<file path="config.mk">
export PLATFORM = ihp-sg13g2
export DESIGN_NAME = alu_op_sequencer
export DESIGN_NICKNAME = d
export VERILOG_FILES = /design/src/rtl/alu_op_sequencer.sv
export SDC_FILE = /design/constraint.sdc
export NUM_CORES = 1
export LEC_CHECK = 0
export BUFFER_PORTS_ARGS = -buffer_cell sg13g2_buf_2
export CORE_AREA = 18 18 84 87
export DETAILED_ROUTE_END_ITERATION = 12
export DIE_AREA = 0 0 102 105
export PLACE_DENSITY_LB_ADDON = 0.1
export SLEW_MARGIN = 20
export SYNTH_ARGS = -nofsm -noshare
export SYNTH_HDL_FRONTEND = slang
export SYNTH_SLANG_ARGS = --single-unit
</file>
<file path="constraint.sdc">
create_clock -name clock -period 1.2 [get_ports clock]
set_input_delay 0.18 -clock clock [delete_from_list [all_inputs] [get_ports clock]]
set_output_delay 0.18 -clock clock [all_outputs]
set_load 0.01 [all_outputs]
</file>
<file path="src/rtl/alu_op_sequencer.sv">
// Hardwired T0-T5 control unit for the bus datapath: fetches through MAR/MDR/IR
// and executes three-register ALU instructions, with a memory-ready wait state.
module alu_op_sequencer #(
    parameter int OPW  = 5,
    parameter int NREG = 16
) (
    input  logic            clock,
    input  logic            clear,
    input  logic            run,
    input  logic [31:0]     ir,
    input  logic            mem_ready,
    output logic            PCout,
    output logic            MARin,
    output logic            IncPC,
    output logic            PCin,
    output logic            read,
    output logic            MDRin,
    output logic            MDRout,
    output logic            IRin,
    output logic            Yin,
    output logic            Zlowin,
    output logic            ZLOout,
    output logic [NREG-1:0] Rin,
    output logic [NREG-1:0] Rout,
    output logic [OPW-1:0]  operation,
    output logic            busy,
    output logic            done,
    output logic            illegal
);

    typedef enum logic [3:0] {
        IDLE,
        T0,
        T1,
        T1W,
        T2,
        DEC,
        T3,
        T4,
        T5
    } state_e;

    localparam logic [NREG-1:0] ONE_HOT_LSB = {{(NREG-1){1'b0}}, 1'b1};

    state_e     state_q;
    state_e     state_d;
    logic [4:0] opcode;
    logic [3:0] ra;
    logic [3:0] rb;
    logic [3:0] rc;
    logic       legal_op;
    logic       unused_ir_bits;

    assign opcode         = ir[31:27];
    assign ra             = ir[26:23];
    assign rb             = ir[22:19];
    assign rc             = ir[18:15];
    assign unused_ir_bits = ^ir[14:0];

    // Supported ALU group: add, sub, and, or, shr, shra, shl, ror, rol.
    assign legal_op = (opcode >= 5'd3) && (opcode <= 5'd11);

    // NOTE: non-blocking assignment so the state flop samples pre-edge values only.
    always_ff @(posedge clock) begin
        if (clear) begin
            state_q <= IDLE;
        end else begin
            state_q <= state_d;
        end
    end

    // NOTE: every output and state_d takes a default first, so no path can infer a latch.
    always_comb begin
        state_d   = state_q;
        PCout     = 1'b0;
        MARin     = 1'b0;
        IncPC     = 1'b0;
        PCin      = 1'b0;
        read      = 1'b0;
        MDRin     = 1'b0;
        MDRout    = 1'b0;
        IRin      = 1'b0;
        Yin       = 1'b0;
        Zlowin    = 1'b0;
        ZLOout    = 1'b0;
        Rin       = '0;
        Rout      = '0;
        operation = '0;
        done      = 1'b0;
        illegal   = 1'b0;
        busy      = (state_q != IDLE);

        unique case (state_q)
            IDLE: begin
                if (run) begin
                    state_d = T0;
                end
            end
            T0: begin
                PCout   = 1'b1;
                MARin   = 1'b1;
                IncPC   = 1'b1;
                Zlowin  = 1'b1;
                state_d = T1;
            end
            T1: begin
                ZLOout  = 1'b1;
                PCin    = 1'b1;
                read    = 1'b1;
                MDRin   = 1'b1;
                state_d = mem_ready ? T2 : T1W;
            end
            // PC was already written in T1; the wait state only keeps the read open.
            T1W: begin
                read  = 1'b1;
                MDRin = 1'b1;
                if (mem_ready) begin
                    state_d = T2;
                end
            end
            T2: begin
                MDRout  = 1'b1;
                IRin    = 1'b1;
                state_d = DEC;
            end
            DEC: begin
                if (legal_op) begin
                    state_d = T3;
                end else begin
                    illegal = 1'b1;
                    state_d = IDLE;
                end
            end
            T3: begin
                Rout    = ONE_HOT_LSB << rb;
                Yin     = 1'b1;
                state_d = T4;
            end
            T4: begin
                Rout      = ONE_HOT_LSB << rc;
                Zlowin    = 1'b1;
                operation = OPW'(opcode);
                state_d   = T5;
            end
            T5: begin
                ZLOout  = 1'b1;
                Rin     = ONE_HOT_LSB << ra;
                done    = 1'b1;
                state_d = run ? T0 : IDLE;
            end
            default: begin
                state_d = IDLE;
            end
        endcase
    end

endmodule
</file>
Word level (Yosys, flattened, before mapping). Cells that the tools add are included.

ROM bits: 0. Bits of input ports: 36. Register bits: 4. Latch bits: 0. Memories kept: 0. RAM bits: 0. Output and inout port bits: 51. Logic and storage cells: 42.

Muxes and demuxes: 19. $lt $le $gt $ge: 2. $mul: 0. Add/subtract/negate cells: 0. Div/mod/pow operators: 0. Reductions and logical operators: 7. Equality and inequality tests: 10. Bitwise gates (word level): 0. Shifts and indexed selects: 3.

Operators by type and width (count): 1-bit by 4-bit left shift with 16-bit output, first input constant (3); 4-bit case mux with 9 select lines (1); 16-bit case mux with 2 select lines (1); 4-bit by 3-bit == test with 1-bit output, second input constant (4); 16-bit 2-to-1 mux (1); 1-bit 2-to-1 mux (11); 4-bit by 2-bit == test with 1-bit output, second input constant (2); 4-bit 2-to-1 mux (2); 3-bit 2-to-1 mux (2); 2-bit OR reduction (3); 5-bit by 2-bit >= comparator with 1-bit output, second input constant (1); 5-bit by 4-bit <= comparator with 1-bit output, second input constant (1); 5-bit 2-to-1 mux (1); 4-bit by 1-bit == test with 1-bit output, second input constant (1); 4-bit == test, second input constant (1); 4-bit logical NOT (1); 2-bit != test, second input constant (2); 4-bit nonzero test (1); 2-bit AND reduction (1); 1-bit logical AND (1).

Logic depth before layout (Yosys ltp). Gate-level depths: netlist (run 1).

Word-level depth: 4. Depth in mapped cells: 5. Gate-level depth less buffers: 4.

Worst setup path before layout (run 1). Ideal clock, no wire load.

Path kind: register to output. Start: register state_q[3]. End: output Rin[11]. Arrival: 0.909 ns. Buffers on the path: 1. Path slack: 0.111 ns. Required time: 1.020 ns. Cell stages (with the launch flop): 6. Cell sequence: dfrbpq_1 > buf_16 > inv_8 > nor4_2 > nand2_2 > nor3_1.

Word-level cells in the longest chain between the ends: 2.

RTL lines: from (decl) (RTL line 45) `state_e state_q;`; from (signal assigned) (RTL line 68) `state_q <= state_d;`; 4-bit == test (RTL line 93) `unique case (state_q)`; 16-bit 2-to-1 mux (RTL line 93); to (decl) (RTL line 23) `output logic [NREG-1:0] Rin,`.

Every way passes these cells.

Worst setup path after layout (run 1).
Start: register state_q[0]. End: output Rout[9].

Word-level cells in the longest chain between the ends: 2. Elaborated cells between the ends (all ways): 3. Those cells by class: eq/ne: 2; mux: 1.

RTL lines: 4-bit by 3-bit == test with 1-bit output (RTL line 93); 16-bit case mux with 2 select lines * (RTL line 93); to (decl) (RTL line 24) `output logic [NREG-1:0] Rout,`.

Mark *: on every way between the ends. The rest lies on a longest branch, timed or not.

==> results of run 1 <==
[routing by layer]
layer	vias to the layer above	GRT usage (%)
Metal1	628	-
Metal2	518	17.7
Metal3	15	7.55
Metal4	0	0
Metal5	-	0
[worst max path at each step]
stage                        end  slack [ns]               startpoint  depth (start not counted)
global placement    operation[2]        0.07  state_q[0]$_SDFFE_PP0P_                          6
finish                   Rout[9]        0.02  state_q[0]$_SDFFE_PP0P_                          7
floorplan                Rin[11]        0.11  state_q[3]$_SDFFE_PP0P_                          5
detailed placement      Rout[12]        0.05  state_q[0]$_SDFFE_PP0P_                          6
CTS                     Rout[12]       0.003  state_q[0]$_SDFFE_PP0P_                          6
global route             Rout[3]       -0.06  state_q[0]$_SDFFE_PP0P_                          6
[placed cells by master, fill, tap and decap left out, types with 3 or more instances in the layout]
master,instances
o21ai_1,7
nor2b_1,10
nand3_1,3
inv_1,6
nand2_1,9
nor4_2,3
and2_1,12
nor3_1,13
tiehi,4
nor2b_2,5
buf_2,76
a22oi_1,5
a21oi_1,3
nor3_2,5
buf_1,16
nand2b_2,3
nor2_1,9
a21o_1,4
nor2_2,8
nand2b_1,4
[power breakdown]
part           internal, uW  total [uW]  switching [uW]
registers               208         225            16.9
clock network          48.8        85.3            36.4
logic                   205         422             217
total                   462         732             270
[worst register-to-register path, stage by stage (launching register included)]
cell	delay, ns
dfrbpq_1	0.24
buf_1	0.16
nor2b_1	0.20
o21ai_1	0.08
a21o_1	0.12
a221oi_1	0.11
[logic make-up (layout without fill, tap and decap cells)]
| kind of cell | count (synthesis) | after routing | synth area share, % |
|---|---|---|---|
| xor gates and xnor gates | 1 | 1 | 0.996 |
| DFF | 4 | 4 | 13.5 |
| other | 1 | 4 | 0.498 |
| buffers and inverters | 19 | 104 | 13.0 |
| and+or+nand+nor | 91 | 91 | 57.7 |
| AOI/OAI and AO/OA | 20 | 20 | 14.4 |
[stage by stage]
stage,total power (uW),cell area (um2)
final,732,2310
after global routing,778,2310
after CTS,685,2120
after detailed placement,584,2060
after global placement,576,2060
after floorplan,459,1480
[layout make-up]
type,instances,area [um2],area share [%]
tie,4,29.0,1.25
multi-input combinational,112,1160,50.2
sequential,4,200,8.63
clock buffer,3,27.2,1.18
inverter,9,65.3,2.82
timing repair buffer,92,831,35.9
[repair_timing]
action,4_1_cts,5_1_grt
setup buffers,1,12
pin swaps,2,9
resized for setup,6,23
setup endpoints to repair,35,34
==> flow_summary.ini, run 1 <==
[status]
status = finished, final reports clean

[routing]
ant_nets = 0
wl_um = 4940
vias = 1161
routed.top_layer = Metal4
wl_metal4_um = 52
wire_per_inst_um = 22.1
vias_per_cell = 5.18
drc = 0
drt_iter0_markers = 60
first_pass_iters = 4
wl_metal3_um = 1830
drt-metal2-wl_um = 3060

[worst_hold_path]
hold_path_depth = 2
hp-class = in -> reg
whs_endpoint = state_q[2]$_SDFFE_PP0P_
holdCritStartpoint = clear

[place]
post-place-ws_ns = 0.0461
io_buffers = 71
dp_cells = 209
globalplace.congestion = 0.579
dpl.hpwl_um = 4120

[clock_tree]
holdBufCountCts = 0
cts_sinks = 4
cts_buffers = 3
clk_pin_slew_ns = 0.03
clockBufferDepth = 2
insertion_delay_ns = 0.14
htree_levels = 1
root_buffer = buf_2
cts_tree = done

[setup_path]
r2r_slack_ns = 0.16
cp_num_buf_inv = 3
cp_cell_sequence = buf_8 -> buf_1 -> nand3_1 -> o21ai_1 -> and2_2 -> nor2b_1 -> buf_2
critPathCaptureType = output pin
critPathMaxStageDelay_ns = 0.21
critPathSlowestCell = dfrbpq_2
critPathTopFamily = simple AND/OR/NAND/NOR gates
cp_data_required_time_ns = 1.02
crit_fanout = 6
regToRegStartpoint = state_q[1]$_SDFFE_PP0P_
critPathLaunchType = register
r2r_cells = 5
r2r-end = state_q[2]$_SDFFE_PP0P_
worstPathArrival_ns = 1.00
crit_type = reg -> out

[timing]
timing.fmax_mhz = 846
post-route-min-period_ns = 1.18
finalSetupViolations = 0
finalHoldViolCount = 0
drv_slew = 0
fin_crit_sh_pct = 98.5
setup_slack_ns = 0.0185
finalSetupTns_ns = 0
tightestPinTransition_ns = 0.217
whs_ns = 0.164
max_slew_margin_pct = 91.4
rsz0062_at_grt = yes
drv_fanout = 0
clock_skew_ns = 0.00120

[grt]
grt_max_degree = 9
antenna_found_initial = 0
track_usage_pct = 5.91
grt_overflow = 0
grt_pass1_vias = 1077
grt_pass1_wl_um = 7070

[power_and_ir_drop]
ir_worst_vdd_v = 0.00279
cellLeakagePower_uw = 0.146
power_density_mw_per_mm2 = 316

[finish]
area_delta_synth_final_pct = 58.8
fill_cells = 292
antenna_cells = 0
largest-register = state_q
largest_reg_flops = 4
fin_util_pct = 51.7
reg_top3 = state_q x4
stdcell_count = 224
layout-drive-gt1-share_pct = 50.0
nNetsFinal = 262

[floorplan]
die-width_um = 102
dieArea_mm2 = 0.0107
num_rows = 18
core_mm2 = 0.00447
die_h_um = 105
well_tap_count = 0
initial_core_util_pct = 32.6
num_io_pins = 87

[logic_synthesis]
synth-seq-area-share_pct = 13.5
synth-seq-cells = 4
syn_inst = 136
syn-cell-area_mm2 = 0.00146
avgSynthCellArea_um2 = 10.7
synth_commonest_cells = nor3_1 (18), nor2_1 (16), nor2b_1 (15)
yosys.area.top_type = dfrbpq_1
yosys.area.top_type_share_pct = 13.5
synthTopCellsByArea = dfrbpq_1 (13%), nor3_1 (11%), nor2b_1 (9.3%)
yosys.cell_count.top_type = nor3_1
synth_warnings = 1
ys_types = 28
ys.flop_type = dfrbpq_1

[job]
maxCapViolCount = 0
Power figures use the tool's default switching activity.
==> inputs of run 2 (changes only) <==
==> constraint.sdc (replaced) <==
create_clock -name clock -period 1.3 [get_ports clock]
set_input_delay 0.195 -clock clock [delete_from_list [all_inputs] [get_ports clock]]
set_output_delay 0.195 -clock clock [all_outputs]
set_load 0.01 [all_outputs]
==> flow_summary.ini, run 2 (synthesis results as in run 1) <==
[setup_path]
r2r_cells = 5
critPathSlowestCell = dfrbpq_2
r2r-end = state_q[2]$_SDFFE_PP0P_
cp_num_buf_inv = 2
critPathMaxStageDelay_ns = 0.21
critPathCaptureType = output pin
critPathTopFamily = simple AND/OR/NAND/NOR gates
cp_data_required_time_ns = 1.11
worstPathArrival_ns = 1.00
critPathLaunchType = register
crit_fanout = 7
r2r_slack_ns = 0.31
cp_cell_sequence = buf_4 -> nor2b_1 -> a22oi_1 -> nand2b_1 -> nor2_1 -> buf_2
crit_type = reg -> out
regToRegStartpoint = state_q[1]$_SDFFE_PP0P_

[place]
globalplace.congestion = 0.578
io_buffers = 71
dpl.hpwl_um = 3980

[timing]
fin_crit_sh_pct = 92.1
finalSetupViolations = 0
clock_skew_ns = 0.000203
finalHoldViolCount = 0
drv_slew = 0
rsz0062_at_grt = no
post-route-min-period_ns = 1.20
timing.fmax_mhz = 836
whs_ns = 0.179
drv_fanout = 0
max_slew_margin_pct = 92.0
tightestPinTransition_ns = 0.202
finalSetupTns_ns = 0

[finish]
area_delta_synth_final_pct = 46.5
layout-drive-gt1-share_pct = 42.7
seq_area_um2 = 200
antenna_cells = 0
reg_top3 = state_q x4
final_common_cell = buf_2
largest_reg_flops = 4
fin_util_pct = 47.7
final_cell_mix = buf_2 (76), nor3_1 (17), nor2_1 (16)
nNetsFinal = 251
multi_input_area_mm2 = 0.00108
largest-register = state_q
fill_cells = 297

[floorplan]
die-width_um = 102
initial_core_util_pct = 32.6
dieArea_mm2 = 0.0107
num_rows = 18
num_io_pins = 87
well_tap_count = 0
core_mm2 = 0.00447
die_h_um = 105

[job]
maxCapViolCount = 0

[clock_tree]
clockBufferDepth = 2
holdBufCountCts = 0
root_buffer = buf_2
cts_sinks = 4
insertion_delay_ns = 0.13
cts_tree = done
cts_buffers = 3
clk_pin_slew_ns = 0.03
htree_levels = 1

[routing]
wl_metal3_um = 1730
vias = 1064
wl_metal4_um = 28
wl_um = 4490
first_pass_iters = 4
drt_iter0_markers = 59
drc = 0
drt-metal2-wl_um = 2720
ant_nets = 0
wire_per_inst_um = 21.1
vias_per_cell = 5.00

[power_and_ir_drop]
cellLeakagePower_uw = 0.155
totalPowerFinal_uw = 623
ir_worst_vdd_v = 0.00195
power_density_mw_per_mm2 = 292

[grt]
antenna_found_initial = 0
grt_max_degree = 9
track_usage_pct = 5.79
grt_overflow = 0
grt_pass1_wl_um = 6860
grt_pass1_vias = 1060

[worst_hold_path]
whs_endpoint = state_q[2]$_SDFFE_PP0P_
hold_path_depth = 2
holdCritStartpoint = clear
hp-class = in -> reg

[status]
status = finished, final reports clean
run 2: per-layer routing:
metal   vias up  track usage, %  share of wire (%)
Metal3       13            7.62                 39
Metal1      604               -                  -
Metal2      447            17.0                 61
Metal4        0               0               0.62
Metal5        -               0                  0
run 2: final cells by class:
| type | count | share of cell area, % |
|---|---|---|
| tie cells | 4 | 1.36 |
| repair buffers | 81 | 34.4 |
| flip-flops and latches | 4 | 9.35 |
| clock buffers | 3 | 1.28 |
| inverters | 9 | 2.89 |
| multi-input cells | 112 | 50.7 |
run 2: stage by stage:
stage	std cells	worst slack [ns]	area, um2
final	213	0.103	2130
after global routing	213	0.00775	2130
after detailed placement	207	0.134	2050
after CTS	210	-0.000438	2080
after global placement	207	0.156	2050
after floorplan	139	0.196	1480
run 2: how the worst max path moves through the flow:
stage / startpoint / end / slack, ns / depth (start not counted)
after floorplan: state_q[3]$_SDFFE_PP0P_ / Rin[11] / 0.20 / 5
after global placement: state_q[3]$_SDFFE_PP0P_ / Rin[15] / 0.16 / 5
after detailed placement: state_q[3]$_SDFFE_PP0P_ / operation[2] / 0.13 / 4
after CTS: state_q[3]$_SDFFE_PP0P_ / Rout[14] / -0.0004 / 5
after global routing: state_q[0]$_SDFFE_PP0P_ / Rout[10] / 0.008 / 6
final: state_q[0]$_SDFFE_PP0P_ / Rout[8] / 0.10 / 6
run 2: report_power, final:
group / internal, uW / switching (uW)
clock: 44.9 / 29.8
combinational: 161 / 182
sequential: 192 / 13.5
total: 398 / 225
run 2: timing repair:
item                                    4_1_cts  5_1_grt
setup buffers                                 0        3
hold endpoints to repair                      0        0
pin swaps                                     1        2
endpoints found under the setup margin       12       30
gates resized for setup                       1        7
==> inputs of run 3 (changes only) <==
--- a/config.mk
+++ b/config.mk
@@ -6,9 +6,9 @@
 export NUM_CORES = 1
 export LEC_CHECK = 0
 export BUFFER_PORTS_ARGS = -buffer_cell sg13g2_buf_2
-export CORE_AREA = 18 18 84 87
+export CORE_AREA = 18 18 81 84
 export DETAILED_ROUTE_END_ITERATION = 12
-export DIE_AREA = 0 0 102 105
+export DIE_AREA = 0 0 99 102
 export PLACE_DENSITY_LB_ADDON = 0.1
 export SLEW_MARGIN = 20
 export SYNTH_ARGS = -nofsm -noshare
==> flow_summary.ini, run 3 (synthesis results as in run 1) <==
[status]
status = finished, final reports clean

[timing]
tightestPinTransition_ns = 0.205
drv_slew = 0
timing.fmax_mhz = 821
setup_slack_ns = 0.0818
post-route-min-period_ns = 1.22
finalSetupViolations = 0
max_slew_margin_pct = 91.8
finalHoldViolCount = 0
clock_skew_ns = 0.00448
drv_fanout = 0
fin_crit_sh_pct = 93.7

[finish]
antenna_cells = 0
final_common_cell = buf_2
layout-drive-gt1-share_pct = 42.3
reg_top3 = state_q x4
largest-register = state_q
final_cell_mix = buf_2 (75), nor3_1 (16), nor2_1 (15), nor2b_1 (15), buf_1 (15)
area_delta_synth_final_pct = 51.1
nNetsFinal = 258
largest_reg_flops = 4

[grt]
track_usage_pct = 6.39
grt_overflow = 0
antenna_found_initial = 0
grt_pass1_wl_um = 7210
grt_pass1_vias = 1122
grt_max_degree = 9

[floorplan]
num_io_pins = 87
initial_core_util_pct = 36.3
core_mm2 = 0.00401
die-width_um = 99
dieArea_mm2 = 0.0101
die_h_um = 102
well_tap_count = 0
num_rows = 17

[setup_path]
cp_num_buf_inv = 3
cp.depth = 6
r2r-end = state_q[2]$_SDFFE_PP0P_
critPathMaxStageDelay_ns = 0.21
crit_path_frequent_cell = buf_2
critPathCaptureType = output pin
critPathLaunchType = register
cp_cell_sequence = buf_1 -> nor4_2 -> buf_2 -> nand2_2 -> nor3_1 -> buf_2
r2r_slack_ns = 0.26
worstPathArrival_ns = 1.02
crit_fanout = 6
critPathTopFamily = simple AND/OR/NAND/NOR gates
cp_data_required_time_ns = 1.11
crit_type = reg -> out
critPathSlowestCell = dfrbpq_2
r2r_cells = 5
regToRegStartpoint = state_q[1]$_SDFFE_PP0P_

[worst_hold_path]
holdCritStartpoint = clear
hp-class = in -> reg
whs_endpoint = state_q[2]$_SDFFE_PP0P_
hold_path_depth = 2

[routing]
vias_per_cell = 5.02
drc = 0
first_pass_iters = 4
wire_per_inst_um = 21.3
vias = 1104
drt_iter0_markers = 48
wl_um = 4690
ant_nets = 0

[power_and_ir_drop]
totalPowerFinal_uw = 645
intPower_uw = 410
ir_worst_vdd_v = 0.00158
power_frac_clock_pct = 11.8
power_density_mw_per_mm2 = 293
switching_share_pct = 36.4
power_switching_uw = 235
cellLeakagePower_uw = 0.117
p_comb_share_pct = 55.7
p_seq_share_pct = 32.5

[place]
globalplace.congestion = 0.563
post-place-ws_ns = 0.142
io_buffers = 71
dpl.hpwl_um = 4050

[clock_tree]
htree_levels = 1
cts_sinks = 4
cts_buffers = 3
cts_tree = done
root_buffer = buf_2
clk_pin_slew_ns = 0.03
clockBufferDepth = 2
insertion_delay_ns = 0.14
holdBufCountCts = 0

[job]
maxCapViolCount = 0
## run 3: worst max-delay path by stage
stage	start	endpoint	slack (ns)
after floorplan	state_q[3]$_SDFFE_PP0P_	Rin[11]	0.20
after global placement	state_q[0]$_SDFFE_PP0P_	operation[2]	0.15
after detailed placement	state_q[0]$_SDFFE_PP0P_	operation[0]	0.14
after CTS	state_q[3]$_SDFFE_PP0P_	Rout[14]	-0.001
after global routing	state_q[0]$_SDFFE_PP0P_	Rout[13]	-0.008
final	state_q[0]$_SDFFE_PP0P_	Rin[15]	0.08
## run 3: timing repair
item | CTS | global route
setup buffers | 0 | 9
pin swaps | 1 | 5
endpoints found under the setup margin | 7 | 31
resized for setup | 2 | 7
## run 3: metal layers
| layer | GRT usage, % | wire length, um | up-vias |
|---|---|---|---|
| Metal1 | - | - | 617 |
| Metal2 | 17.5 | 2820 | 483 |
| Metal3 | 8.96 | 1860 | 4 |
| Metal4 | 0 | 17 | 0 |
| Metal5 | 0 | 0 | - |
## run 3: area by class of cell
class / count / area, um2
clock buffer: 3 / 27.2
fill: 283 / 1810
inverter: 9 / 63.5
multi-input combinational: 112 / 1100
sequential: 4 / 200
tie: 4 / 29.0
timing repair buffer: 88 / 786
## run 3: power by group through the flow
stage / sequential (uW) / clock [uW] / combinational, uW
floorplan: 196 / 0 / 228
global placement: 212 / 0 / 328
detailed placement: 213 / 0 / 337
CTS: 213 / 77.5 / 340
global route: 212 / 90.1 / 396
finish: 210 / 75.8 / 359
## run 3: stage by stage
stage          hold WS [ns]   TNS, ns  std cells  util [%]  area, um2
6_report              0.179         0        220      54.9       2200
5_1_grt               0.167  -0.00857        220      54.9       2200
4_1_cts               0.178  -0.00120        211      52.5       2110
3_5_place_dp          0.326         0        208      51.6       2070
3_3_place_gp          0.327         0        208      51.6       2070
2_1_floorplan         0.251         0        139         -       1480
## run 3: worst reg2reg max path: stages (launching register included)
cell	delay (ns)
dfrbpq_1	0.26
buf_1	0.15
nor2b_1	0.18
o21ai_1	0.07
a21o_1	0.12
a221oi_1	0.12
